===== src/rtl/uart_rx.sv =====
// uart_rx: oversampling UART receiver, LSB-first frames, valid/ready holding register.
// A 2-flop synchronizer feeds all decisions. The receiver reports framing and overrun errors.
// Optional macro UART_RX_PARITY_EN adds a parity bit after the data bits. It also enables
// parity_err. When the macro is undefined, frames are 10 bits and parity_err is tied low.
module uart_rx #(
  parameter int unsigned CLKS_PER_BIT = 868,
  parameter int unsigned DATA_BITS    = 8,
  parameter int unsigned PARITY_ODD   = 0
) (
  input  logic                 clk,
  input  logic                 reset,
  input  logic                 rx,
  output logic [DATA_BITS-1:0] rx_data,
  output logic                 rx_valid,
  input  logic                 rx_ready,
  output logic                 frame_err,
  output logic                 overrun,
  output logic                 parity_err
);

  localparam int unsigned CW = $clog2(CLKS_PER_BIT);
  localparam int unsigned IW = $clog2(DATA_BITS + 1);
  localparam logic [CW-1:0] HALF_M1  = CW'(CLKS_PER_BIT / 2 - 1);
  localparam logic [CW-1:0] FULL_M1  = CW'(CLKS_PER_BIT - 1);
  localparam logic [IW-1:0] LAST_BIT = IW'(DATA_BITS - 1);

  if (CLKS_PER_BIT < 4 || PARITY_ODD > 1) begin : g_bad_param
    $error("uart_rx: CLKS_PER_BIT must be >= 4 and PARITY_ODD must be 0 or 1");
  end

  typedef enum logic [2:0] {
    S_WAIT_IDLE,
    S_IDLE,
    S_START,
    S_DATA,
`ifdef UART_RX_PARITY_EN
    S_PARITY,
`endif
    S_STOP
  } state_t;

  state_t               state;
  logic [1:0]           sync;
  logic                 rx_s;
  logic [CW-1:0]        cnt;
  logic [IW-1:0]        bit_idx;
  logic [DATA_BITS-1:0] shreg;
  logic                 pend;
`ifdef UART_RX_PARITY_EN
  logic                 par_bit;
`endif

  assign rx_s = sync[1];

  // Two-flop synchronizer for the asynchronous serial input; resets to the idle level.
  always_ff @(posedge clk or posedge reset) begin
    if (reset) sync <= 2'b11;
    else       sync <= {sync[0], rx};
  end

  // Frame FSM, delivery into the holding register and one-cycle error pulses.
  // A good stop bit only raises pend. The load or overrun decision happens on the next
  // edge, so that it sees the consumer handshake of that cycle.
  always_ff @(posedge clk or posedge reset) begin
    if (reset) begin
      state     <= S_WAIT_IDLE;
      cnt       <= '0;
      bit_idx   <= '0;
      shreg     <= '0;
      pend      <= 1'b0;
      rx_data   <= '0;
      rx_valid  <= 1'b0;
      frame_err <= 1'b0;
      overrun   <= 1'b0;
`ifdef UART_RX_PARITY_EN
      par_bit    <= 1'b0;
      parity_err <= 1'b0;
`endif
    end else begin
      frame_err <= 1'b0;
      overrun   <= 1'b0;
`ifdef UART_RX_PARITY_EN
      parity_err <= 1'b0;
`endif
      if (pend) begin
        pend <= 1'b0;
        if (!rx_valid || rx_ready) begin
          rx_data  <= shreg;
          rx_valid <= 1'b1;
        end else begin
          overrun <= 1'b1;
        end
      end else if (rx_valid && rx_ready) begin
        rx_valid <= 1'b0;
      end

      case (state)
        S_WAIT_IDLE: if (rx_s) begin
          state <= S_IDLE;
          cnt   <= '0;
        end
        S_IDLE: if (!rx_s) begin
          state <= S_START;
          cnt   <= '0;
        end
        S_START: if (cnt == HALF_M1) begin
          cnt     <= '0;
          bit_idx <= '0;
          state   <= rx_s ? S_IDLE : S_DATA;
        end else begin
          cnt <= cnt + CW'(1);
        end
        S_DATA: if (cnt == FULL_M1) begin
          cnt     <= '0;
          shreg   <= {rx_s, shreg[DATA_BITS-1:1]};
          bit_idx <= bit_idx + IW'(1);
          if (bit_idx == LAST_BIT) begin
`ifdef UART_RX_PARITY_EN
            state <= S_PARITY;
`else
            state <= S_STOP;
`endif
          end
        end else begin
          cnt <= cnt + CW'(1);
        end
`ifdef UART_RX_PARITY_EN
        S_PARITY: if (cnt == FULL_M1) begin
          cnt     <= '0;
          par_bit <= rx_s;
          state   <= S_STOP;
        end else begin
          cnt <= cnt + CW'(1);
        end
`endif
        S_STOP: if (cnt == FULL_M1) begin
          cnt <= '0;
          if (!rx_s) begin
            frame_err <= 1'b1;
            state     <= S_WAIT_IDLE;
`ifdef UART_RX_PARITY_EN
          end else if ((^{shreg, par_bit}) != 1'(PARITY_ODD)) begin
            parity_err <= 1'b1;
            state      <= S_IDLE;
`endif
          end else begin
            pend  <= 1'b1;
            state <= S_IDLE;
          end
        end else begin
          cnt <= cnt + CW'(1);
        end
        default: begin
          state <= S_WAIT_IDLE;
          cnt   <= '0;
        end
      endcase
    end
  end

`ifndef UART_RX_PARITY_EN
  assign parity_err = 1'b0;
`endif

endmodule


===== config.mk =====
export PLATFORM = ihp-sg13g2
export DESIGN_NAME = uart_rx
export DESIGN_NICKNAME = d
export VERILOG_FILES = /design/src/rtl/uart_rx.sv
export SDC_FILE = /design/constraint.sdc
export NUM_CORES = 1
export LEC_CHECK = 0
export ABC_AREA = 1
export BUFFER_PORTS_ARGS = -buffer_cell sg13g2_buf_2
export CAP_MARGIN = 0
export CORE_AREA = 20 20 100 103
export CTS_CLUSTER_SIZE = 8
export DETAILED_ROUTE_END_ITERATION = 10
export DIE_AREA = 0 0 120 123
export PLACE_DENSITY = 0.84
export SLEW_MARGIN = 20
export SYNTH_ARGS = -nofsm -noshare
export SYNTH_HDL_FRONTEND = slang
export SYNTH_SLANG_ARGS = --single-unit

===== constraint.sdc =====
create_clock -name clk -period 1.15 [get_ports clk]
set_input_delay 0.1725 -clock clk [delete_from_list [all_inputs] [get_ports clk]]
set_output_delay 0.1725 -clock clk [all_outputs]
set_load 0.01 [all_outputs]

# ---- Yosys cells after proc, flatten, opt, wreduce, memory -nomap -nowiden
# Cells that the tools add are included.
dict set report word_totals {
  register_bits 39
  output_inout_bits 12
  wordCells 67
}
dict set report classes {
  add_sub_neg 2
  eq_ne 14
  n_mux 28
  reduce_logical 13
}
# op count
set ops {}
lappend ops {{$mux W10} 4}
lappend ops {{$pmux W10 S4} 1}
lappend ops {{$mux W3} 6}
lappend ops {{$pmux W3 S5} 1}
lappend ops {{$mux W1} 12}
lappend ops {{$ne A2 B2 Y1 const B} 6}
lappend ops {{$add A10 B1 Y10 const B} 1}
lappend ops {{$eq A10 B10 Y1 const B} 1}
lappend ops {{$eq A10 B9 Y1 const B} 1}
lappend ops {{$mux W4} 2}
lappend ops {{$pmux W4 S2} 1}
lappend ops {{$reduce_and A2 Y1} 4}
lappend ops {{$eq A3 B2 Y1 const B} 2}
lappend ops {{$reduce_and A6 Y1} 1}
lappend ops {{$add A4 B1 Y4 const B} 1}
lappend ops {{$eq A4 B3 Y1 const B} 1}
lappend ops {{$reduce_bool A2 Y1} 2}
lappend ops {{$eq A3 B1 Y1 const B} 1}
lappend ops {{$eq A3 B3 Y1 const B} 1}
lappend ops {{$logic_not A3 Y1} 1}
lappend ops {{$reduce_and A3 Y1} 1}
lappend ops {{$mux W2} 1}
lappend ops {{$ne A2 B1 Y1 const B} 1}
lappend ops {{$reduce_or A2 Y1} 1}
lappend ops {{other kinds (3)} 3}

# ---- Longest topological paths before layout
# Gate-level depths: netlist (run 1).
dict set report logic_depth {
  depth_word 4
  depth_mapped 8
  ltp_nobuf 8
}

# ---- Worst setup path after synthesis (run 1)
# OpenSTA, ideal clock, no wires.
dict set report synth_path {
  path_kind {reg2reg}
  start {reg cnt[5]}
  end {reg bit_idx[0]}
  arrival_time_ps 802
  required_time_ps 1030
  path_slack_ps 228
  stages_incl_launch_ff 8
  path_buffers 1
  period_less_slack_ps 922
  cell_sequence {dfrbpq_1 nand2_2 nor2_2 nand3_1 nand2b_2 buf_4 nand3_1 nand2_1}
}
dict set report synth_between {
  elab_chain_len 3
}
# item line
set synth_rtl {}
lappend synth_rtl {{start, declared} 45} ;# logic [CW-1:0] cnt;
lappend synth_rtl {{start signal, assigned} 111} ;# cnt <= cnt + CW'(1);
lappend synth_rtl {{start signal, assigned} 125} ;# cnt <= cnt + CW'(1);
lappend synth_rtl {{start signal, assigned} 151} ;# cnt <= cnt + CW'(1);
lappend synth_rtl {{$eq A10 B10 Y1 or $eq A10 B9 Y1 (tied branches)} {113, 106}}
lappend synth_rtl {{$ne A2 B2 Y1 (no source line)} n/a}
lappend synth_rtl {{$reduce_and A3 Y1 (no source line) *} n/a}
lappend synth_rtl {{end signal, assigned} 116} ;# bit_idx <= bit_idx + IW'(1);
lappend synth_rtl {{end, declared} 46} ;# logic [IW-1:0] bit_idx;
# Mark *: on every way between the ends. The rest lies on a longest branch, timed or not.
# A chain may end at the register's enable or synchronous reset.

# ---- Worst setup path in the final report (run 1)
dict set report layout_path {
  start {reg cnt[0]}
  end {reg cnt[5]}
}
dict set report layout_between {
  elab_chain_len 3
}
# item line
set layout_rtl {}
lappend layout_rtl {{$add A10 B1 Y10, or another cell as far along} {111, 125, 151}}
lappend layout_rtl {{$mux W10 (on tied branches)} {106, 113, 136}}
lappend layout_rtl {{$pmux W10 S4 *} 97} ;# case (state)
# Marks and branches as above.

==> impl_metrics.json, run 1 <==
{
  "worst-endpoint-arrival_ns": 1.18,
  "timing.fmax_mhz": 928,
  "grt_pass1_wl_um": 8320,
  "ys_seq_area_share_pct": 56.2,
  "row_count": 21,
  "status": "completed",
  "timing.max_cap.violations": 0,
  "timing.rr.start": "cnt[0]$_DFFE_PP0P_",
  "hpwlAfterDp_um": 3800,
  "cts.root.buffer_cell": "buf_4",
  "period_needed_ns": 1.08,
  "min-delay-start": "rx",
  "layoutNonFillerInstCount": 258,
  "start_kind": "flop",
  "htree_num_levels": 3,
  "kind_of_path_behind_the_tightest_hold_check": "in2reg",
  "drv_fanout": 0,
  "critical_path.most_common_cell": "nor2_1",
  "route.vias.total": 1486,
  "p_per_area_nw_per_um2": 816,
  "drt_iter0_drc": 87,
  "grt_start_max_net_pins": 9,
  "worstRegToRegCells": 6,
  "worst_endpoint_required_time_ns": 1.26,
  "design.die.area_sq_um": 14800,
  "vias_per_cell": 5.76,
  "synth.lib_cells_used.distinct": 26,
  "crit_path_cell_trace": "nand2_2, nor2_1, inv_1, nor3_1, xnor2_1, nor2_1",
  "utilization_pct": 59.8,
  "numClockSinks": 39,
  "globalRouteTotalUtil_pct": 5.09,
  "timing.reg2reg.setup_slack_ns": 0.07,
  "avgRoutedWirePerCell_um": 19.6,
  "placed_cells": 244,
  "critical_path.top_delay_family": "simple AND/OR/NAND/NOR gates",
  "layout.cell_area.non_filler_sq_um": 3780,
  "core_region_area_sq_um": 6330,
  "initial_utilization_pct": 53.8,
  "postSynthNetCount": 223,
  "num_io_pins": 16,
  "global_route.overflow_total": 0,
  "netlist_area_sq_um": 3400,
  "iteration_count_of_the_initial_detailed_routing_pass": 4,
  "crit_path_max_fanout": 4,
  "path_class": "reg2reg",
  "hold_depth": 2,
  "ir_drop_mv": 6.93,
  "total_negative_slack_for_setup_checks_ns": 0,
  "timing.critical_path.slowest_stage_cell": "dfrbpq_1",
  "end_kind": "flop",
  "placed_cell_area_sq_um": 3600,
  "slew_viol_final": 0,
  "total_leakage_power_nw": 177,
  "drive_gt1_share_pct": 15.9,
  "max-slew-margin-rel_pct": 91.1,
  "setup_repair_after_global_routing_missed_its_margin": "no",
  "worst_path_largest_cell_delay_ns": 0.23,
  "tritoncts_clock_tree": "done",
  "postSynthCellCount": 219,
  "antenna_cells": 0,
  "synth.avg_cell_area_sq_um": 15.5,
  "final-setup-viol-count": 0,
  "worst_pin_slew_ns": 0.224,
  "synth_warnings": 1,
  "min_to": "sync[0]$_DFF_PP1_",
  "detail_route.wirelength_um": 5050,
  "clk_pin_slew_worst_paths_ns": 0.04,
  "gpl_wtd_cong": 0.478,
  "drc": 0,
  "cts-root-to-sink-buffers": 2,
  "final.period_utilization_pct": 93.7,
  "hold_violations": 0,
  "well_tap_count": 0,
  "clkLatencyLatePin_ns": 0.22,
  "die_h_um": 123,
  "dieWidth_um": 120,
  "port-buffer-count": 14,
  "cts_buffers": 9,
  "rr_endpoint": "cnt[5]$_DFFE_PP0P_",
  "design.final.nets": 263,
  "synth_register_bits": 39,
  "final.fill_count": 324,
  "timing.clock.skew_ns": 0.00273,
  "grt_pass1_vias": 1472,
  "antenna_violating_nets_left": 0,
  "path_buf_inv": 1,
  "grt_antenna_before_repair": 0,
  "area.growth.synth_to_final_pct": 11.1
}
-- worst reg2reg max path, stage by stage, from the launching register on --
cell and delay, ns:
dfrbpq_1 0.23, nand2_2 0.09, nor2_1 0.13, inv_1 0.10, nor3_1 0.22, xnor2_1 0.14, nor2_1 0.05
-- placed cells by master (no fill, tap or decap) --
cell type,count
nand2b_1,2
nor4_1,2
o21ai_1,20
xnor2_1,4
nor2_1,16
buf_4,11
and3_1,2
inv_4,1
dfrbpq_1,39
tielo,1
nand2_1,52
xor2_1,1
nor2b_2,1
buf_1,17
nor2b_1,2
buf_2,14
inv_2,3
nor3_1,7
nand4_1,4
nand2b_2,1
nand3_1,15
a21oi_1,3
inv_1,28
nand2_2,7
a22oi_1,1
nor2_2,3
mux2_1,1
-- area by class of cell --
cell class	count	area, sq um	share of cell area [%]
sequential	39	1910	50.6
multi-input combinational	144	1270	33.5
timing repair buffer	33	279	7.39
inverter	31	180	4.75
clock buffer	9	131	3.46
tie	1	7.26	0.192
clock inverter	1	5.44	0.144
-- where the power goes --
group | total, mW | switching (mW) | internal, mW
combinational | 0.517 | 0.335 | 0.182
sequential | 1.99 | 0.0538 | 1.94
clock | 0.570 | 0.281 | 0.289
total | 3.08 | 0.670 | 2.41
-- how the worst max path moves through the flow --
stage	from	end	slack, ns	cells after the start
floorplan	reset	bit_idx[0]$_DFFE_PP0P_	0.09	1
global placement	cnt[5]$_DFFE_PP0P_	bit_idx[3]$_DFFE_PP0P_	0.12	6
detailed placement	state[0]$_DFFE_PP0P_	cnt[1]$_DFFE_PP0P_	0.08	7
CTS	state[2]$_DFFE_PP0P_	shreg[5]$_DFFE_PP0P_	0.06	6
global route	cnt[0]$_DFFE_PP0P_	cnt[6]$_DFFE_PP0P_	0.0009	6
finish	cnt[0]$_DFFE_PP0P_	cnt[5]$_DFFE_PP0P_	0.07	6
-- flip-flops by register name, indices dropped and copies added, names as in the netlist --
name and cells:
bit_idx 4, cnt 10, frame_err 1, overrun 1
pend 1, rx_data 8, rx_valid 1, shreg 8
state 3, sync 2
-- synth_stat cells --
master    number  area share, %
a21oi_1        3           0.80
a22oi_1        1           0.32
and3_1         2           0.75
buf_1          2           0.43
buf_4          2           0.85
dfrbpq_1      39             56
inv_1         28            4.5
inv_2          2           0.43
inv_4          1           0.32
mux2_1         1           0.53
nand2_1       53             11
nand2_2        6            1.9
nand2b_1       2           0.53
nand2b_2       1           0.43
nand3_1       15            4.0
nand4_1        4            1.3
nor2_1        16            3.4
nor2_2         3           0.96
nor2b_1        2           0.53
nor2b_2        1           0.37
nor3_1         7            1.9
nor4_1         2           0.64
o21ai_1       20            5.3
tielo          1           0.21
xnor2_1        4            1.7
xor2_1         1           0.43
-- through the flow --
stage / setup slack, ns / power, mW / hold slack, ns
2_1_floorplan: 0.0910 / 2.38 / 0.184
3_3_place_gp: 0.119 / 2.51 / 0.185
3_5_place_dp: 0.0838 / 2.52 / 0.187
4_1_cts: 0.0603 / 3.09 / 0.0442
5_1_grt: 0.000945 / 3.22 / 0.0301
6_report: 0.0728 / 3.08 / 0.0536
-- repair_timing --
action | 4_1_cts | 5_1_grt
hold buffers | 0 | 0
setup buffers | 0 | 4
endpoints found under the setup margin | 0 | 11
resized for setup | 0 | 2
-- kinds of logic (layout without fill, tap and decap cells) --
group	after synthesis	count (layout)	share of synthesized area, %
AOI/OAI and AO/OA	24	24	6.45
xor gates and xnor gates	5	5	2.13
buffers and inverters	35	74	6.51
DFF	39	39	56.2
muxes	1	1	0.533
other	1	1	0.213
and+or+nand+nor	114	114	28.0
-- per-layer routing --
metal   wire length [um]  share of wire (%)  vias up  track usage, %
Metal2              2600                 51      649            12.9
Metal5                 0                  0        -               0
Metal1                 -                  -      808               -
Metal4               171                3.4        0               0
Metal3              2280                 45       29            7.96
(Power assumes the default switching activity.)
==> run 2: changes to the inputs <==
--- a/config.mk
+++ b/config.mk
@@ -8,10 +8,10 @@
 export ABC_AREA = 1
 export BUFFER_PORTS_ARGS = -buffer_cell sg13g2_buf_2
 export CAP_MARGIN = 0
-export CORE_AREA = 20 20 100 103
+export CORE_AREA = 35 35 115 118
 export CTS_CLUSTER_SIZE = 8
 export DETAILED_ROUTE_END_ITERATION = 10
-export DIE_AREA = 0 0 120 123
+export DIE_AREA = 0 0 150 153
 export PLACE_DENSITY = 0.84
 export SLEW_MARGIN = 20
 export SYNTH_ARGS = -nofsm -noshare
==> impl_metrics.json, run 2 (same netlist as run 1, synthesis figures left out) <==
{
  "placed_cell_area_sq_um": 3600,
  "timing.fmax_mhz": 896,
  "hpwlAfterDp_um": 4050,
  "hold_violations": 0,
  "max-slew-margin-rel_pct": 90.6,
  "clk_pin_slew_worst_paths_ns": 0.04,
  "worst_path_largest_cell_delay_ns": 0.23,
  "cts.root.buffer_cell": "buf_4",
  "fin_ws_ns": 0.0338,
  "setup_repair_after_global_routing_missed_its_margin": "yes",
  "final-setup-viol-count": 0,
  "iteration_count_of_the_initial_detailed_routing_pass": 4,
  "final.period_utilization_pct": 97.1,
  "die_h_um": 153,
  "timing.max_cap.violations": 0,
  "cts-root-to-sink-buffers": 2,
  "area.growth.synth_to_final_pct": 10.9,
  "route.vias.total": 1458,
  "largest_register_ff_count": 10,
  "clkLatencyLatePin_ns": 0.22,
  "kind_of_path_behind_the_tightest_hold_check": "in2reg",
  "largest_register": "cnt",
  "critical_path.top_delay_family": "simple AND/OR/NAND/NOR gates",
  "ir_drop_mv": 13.6,
  "drv_fanout": 0,
  "dpl_worst_slack_ns": 0.0943,
  "critical_path.most_common_cell": "nor2_1",
  "grt_antenna_before_repair": 0,
  "grt_pass1_wl_um": 8370,
  "crit_path_max_fanout": 4,
  "final_common_cell": "nand2_1",
  "global_route.overflow_total": 0,
  "timing.critical_path.slowest_stage_cell": "dfrbpq_1",
  "layoutNonFillerInstCount": 255,
  "placed_cells": 243,
  "layout_common_cells": "52 x nand2_1, 39 x dfrbpq_1, 28 x inv_1, 20 x o21ai_1, 16 x nor2_1",
  "period_needed_ns": 1.12,
  "vias_per_cell": 5.72,
  "cts_buffers": 9,
  "num_io_pins": 16,
  "row_count": 21,
  "design.die.area_sq_um": 23000,
  "port-buffer-count": 14,
  "detailroute.wirelength.metal4_um": 239,
  "final.fill_count": 339,
  "utilization_pct": 59.7,
  "timing.clock.skew_ns": 0.00555,
  "drt_iter0_drc": 81,
  "worst_endpoint_required_time_ns": 1.25,
  "layout.cell_area.non_filler_sq_um": 3770,
  "cts_hold_buf": 0,
  "worst_pin_slew_ns": 0.236,
  "total_leakage_power_nw": 176,
  "end_kind": "flop",
  "antenna_violating_nets_left": 0,
  "path_buf_inv": 1,
  "drc": 0,
  "gpl_wtd_cong": 0.493,
  "grt_pass1_vias": 1443,
  "drive_gt1_share_pct": 17.3,
  "start_kind": "flop",
  "crit_path_cell_trace": "nand2_2, nor2_1, inv_1, nor3_1, a21oi_1, nor2_1",
  "globalRouteTotalUtil_pct": 3.28,
  "avgRoutedWirePerCell_um": 20.5,
  "htree_num_levels": 3,
  "grt_start_max_net_pins": 9,
  "design.final.nets": 260,
  "initial_utilization_pct": 53.8,
  "p_per_area_nw_per_um2": 817,
  "numClockSinks": 39,
  "tritoncts_clock_tree": "done",
  "path_class": "reg2reg",
  "antenna_cells": 0,
  "route.metal3.wl_um": 2430,
  "well_tap_count": 0,
  "detail_route.wirelength_um": 5220,
  "routedLengthmetal2_um": 2560,
  "dieWidth_um": 150,
  "core_region_area_sq_um": 6330,
  "worst-endpoint-arrival_ns": 1.22,
  "slew_viol_final": 0,
  "status": "completed",
  "layout_top_registers": "cnt: 10 flops, rx_data: 8 flops, shreg: 8 flops"
}
## run 2: timing repair
item	4_1_cts	5_1_grt
gates resized for setup	0	4
setup buffers	0	2
endpoints found under the hold margin	0	0
setup endpoints to repair	0	18
## run 2: per-layer routing
metal   vias to the layer above  part of all wire (%)  GRT usage, %
Metal2                      623                    49          7.85
Metal4                        0                   4.6             0
Metal1                      801                     -             -
Metal5                        -                     0             0
Metal3                       34                    46          5.46
## run 2: report_power, final
group	switching (mW)	total (mW)	internal, mW
logic	0.337	0.521	0.183
registers	0.0520	1.99	1.94
clock network	0.279	0.568	0.289
total	0.668	3.08	2.41
## run 2: worst register-to-register path, stage delays in order, from the launching register on
cell and delay, ns:
dfrbpq_1 0.23, nand2_2 0.08, nor2_1 0.14, inv_1 0.12
nor3_1 0.23, a21oi_1 0.13, nor2_1 0.07
## run 2: final timing paths
check                                   start              endpoint  slack (ns)  cells after the start
max                        cnt[0]$_DFFE_PP0P_    cnt[6]$_DFFE_PP0P_        0.03                      6
min                                        rx     sync[0]$_DFF_PP1_        0.06                      2
max reg2reg                cnt[0]$_DFFE_PP0P_    cnt[6]$_DFFE_PP0P_        0.03                      6
min reg2reg                 sync[0]$_DFF_PP1_     sync[1]$_DFF_PP1_        0.20                      0
max in group asynchronous               reset   frame_err$_DFF_PP0_        0.54                      4
min in group asynchronous               reset  shreg[0]$_DFFE_PP0P_        0.28                      2
## run 2: area by class of cell
type,instances,area (sq um),area share [%]
multi-input combinational,144,1270,33.8
sequential,39,1910,50.6
tie,1,7.26,0.192
clock inverter,1,5.44,0.144
inverter,31,180,4.76
clock buffer,9,131,3.46
timing repair buffer,30,267,7.07
## run 2: per-stage QoR
| step | setup TNS (ns) | power [mW] | hold WS [ns] |
|---|---|---|---|
| finish | 0 | 3.08 | 0.0622 |
| detailed placement | 0 | 2.51 | 0.187 |
| global route | -0.0735 | 3.22 | 0.0382 |
| CTS | 0 | 3.08 | 0.0493 |
| global placement | 0 | 2.51 | 0.185 |
| floorplan | 0 | 2.38 | 0.184 |
==> run 3: changes to the inputs <==
==> constraint.sdc (replaced) <==
create_clock -name clk -period 1.3 [get_ports clk]
set_input_delay 0.195 -clock clk [delete_from_list [all_inputs] [get_ports clk]]
set_output_delay 0.195 -clock clk [all_outputs]
set_load 0.01 [all_outputs]
==> impl_metrics.json, run 3 (same netlist as run 1, synthesis figures left out) <==
{
  "status": "completed",
  "timing.reg2reg.setup_slack_ns": 0.14,
  "layout_top_registers": "cnt: 10 flops, rx_data: 8 flops, shreg: 8 flops",
  "iteration_count_of_the_initial_detailed_routing_pass": 4,
  "cts.root.buffer_cell": "buf_4",
  "grt_start_max_net_pins": 9,
  "detail_route.wirelength_um": 5210,
  "antenna_violating_nets_left": 0,
  "max-slew-margin-rel_pct": 90.7,
  "worst_pin_slew_ns": 0.234,
  "layout_common_cells": "53 x nand2_1, 39 x dfrbpq_1, 29 x inv_1, 20 x o21ai_1, 17 x buf_2",
  "port-buffer-count": 14,
  "total_negative_slack_for_setup_checks_ns": 0,
  "crit_path_cell_trace": "nand2_2, nor2_2, nand3_1, nand2b_2, buf_2, o21ai_1",
  "top_layer": "Metal5",
  "final-setup-viol-count": 0,
  "route.vias.total": 1449,
  "route.metal3.wl_um": 2450,
  "hold_violations": 0,
  "detailroute.wirelength.metal4_um": 73,
  "cts_hold_buf": 0,
  "cts_buffers": 9,
  "placed_cells": 241,
  "die_h_um": 153,
  "clkLatencyLatePin_ns": 0.23,
  "worst_endpoint_required_time_ns": 1.39,
  "well_tap_count": 0,
  "crit_path_max_fanout": 8,
  "drc": 0,
  "largest_register_ff_count": 10,
  "gpl_wtd_cong": 0.489,
  "grt_antenna_before_repair": 0,
  "postCtsSetupBuffers": 0,
  "multiInputGateArea_sq_um": 1260,
  "design.die.area_sq_um": 23000,
  "cts-resized-gates": 0,
  "row_count": 21,
  "vias_per_cell": 5.77,
  "path_class": "reg2reg",
  "drv_fanout": 0,
  "worst-endpoint-arrival_ns": 1.25,
  "ir_drop_mv": 4.68,
  "start_kind": "flop",
  "htree_num_levels": 3,
  "clk_pin_slew_worst_paths_ns": 0.05,
  "design.final.nets": 256,
  "layoutNonFillerInstCount": 251,
  "total_leakage_power_nw": 176,
  "critical_path.top_delay_family": "simple AND/OR/NAND/NOR gates",
  "grt_pass1_vias": 1416,
  "initial_utilization_pct": 53.8,
  "area.growth.synth_to_final_pct": 9.17,
  "timing.critical_path.slowest_stage_cell": "dfrbpq_1",
  "grt_pass1_wl_um": 8220,
  "global_route.overflow_total": 0,
  "final.period_utilization_pct": 89.2,
  "timing.max_cap.violations": 0,
  "timing.fmax_mhz": 862,
  "utilization_pct": 58.7,
  "drt_iter0_drc": 87,
  "final_common_cell": "nand2_1",
  "dieWidth_um": 150,
  "drive_gt1_share_pct": 15.9,
  "worst_path_largest_cell_delay_ns": 0.23,
  "tritoncts_clock_tree": "done",
  "antenna_cells": 0,
  "slew_viol_final": 0,
  "end_kind": "flop",
  "numClockSinks": 39,
  "globalRouteTotalUtil_pct": 3.18,
  "path_buf_inv": 1,
  "num_io_pins": 16,
  "p_per_area_nw_per_um2": 733,
  "routedLengthmetal2_um": 2680,
  "kind_of_path_behind_the_tightest_hold_check": "in2reg",
  "final.fill_count": 359,
  "timing.clock.skew_ns": 0.00746,
  "hpwlAfterDp_um": 4130,
  "largest_register": "cnt",
  "avgRoutedWirePerCell_um": 20.7,
  "cts-root-to-sink-buffers": 2,
  "period_needed_ns": 1.16,
  "seq_area_sq_um": 1910,
  "setup_repair_after_global_routing_missed_its_margin": "no",
  "core_region_area_sq_um": 6330
}
[run 3: worst paths after layout]
path | from | endpoint | depth (start not counted)
setup reg to reg | cnt[0]$_DFFE_PP0P_ | shreg[1]$_DFFE_PP0P_ | 6
hold reg to reg | sync[0]$_DFF_PP1_ | sync[1]$_DFF_PP1_ | 0
max in group asynchronous | reset | cnt[2]$_DFFE_PP0P_ | 4
setup / recovery | cnt[0]$_DFFE_PP0P_ | shreg[1]$_DFFE_PP0P_ | 6
min in group asynchronous | reset | rx_data[7]$_DFFE_PP0P_ | 2
hold / removal | rx | sync[0]$_DFF_PP1_ | 2
[run 3: metal layers]
layer / up-vias / global-route usage, %
Metal5: - / 0
Metal4: 2 / 0
Metal3: 22 / 5.35
Metal2: 631 / 7.56
Metal1: 794 / -
[run 3: report_power, final]
part | switching, mW | internal [mW]
Clock | 0.261 | 0.256
Sequential | 0.0484 | 1.72
Combinational | 0.283 | 0.157
[run 3: metrics by stage]
step / hold slack (ns) / instance area, sq um / setup slack (ns) / total power [mW]
floorplan: 0.184 / 3400 / 0.218 / 2.11
global placement: 0.188 / 3580 / 0.223 / 2.21
detailed placement: 0.189 / 3580 / 0.166 / 2.22
CTS: 0.0671 / 3710 / 0.152 / 2.73
global route: 0.0521 / 3710 / 0.0607 / 2.83
finish: 0.0732 / 3710 / 0.140 / 2.72
[run 3: final cells by class]
type                            count  area share [%]
Sequential cell                    39            51.4
Multi-Input combinational cell    144            34.0
Timing Repair Buffer               26            5.91
Inverter                           31            4.79
Clock buffer                        9            3.52
Tie cell                            1           0.195
Clock inverter                      1           0.147
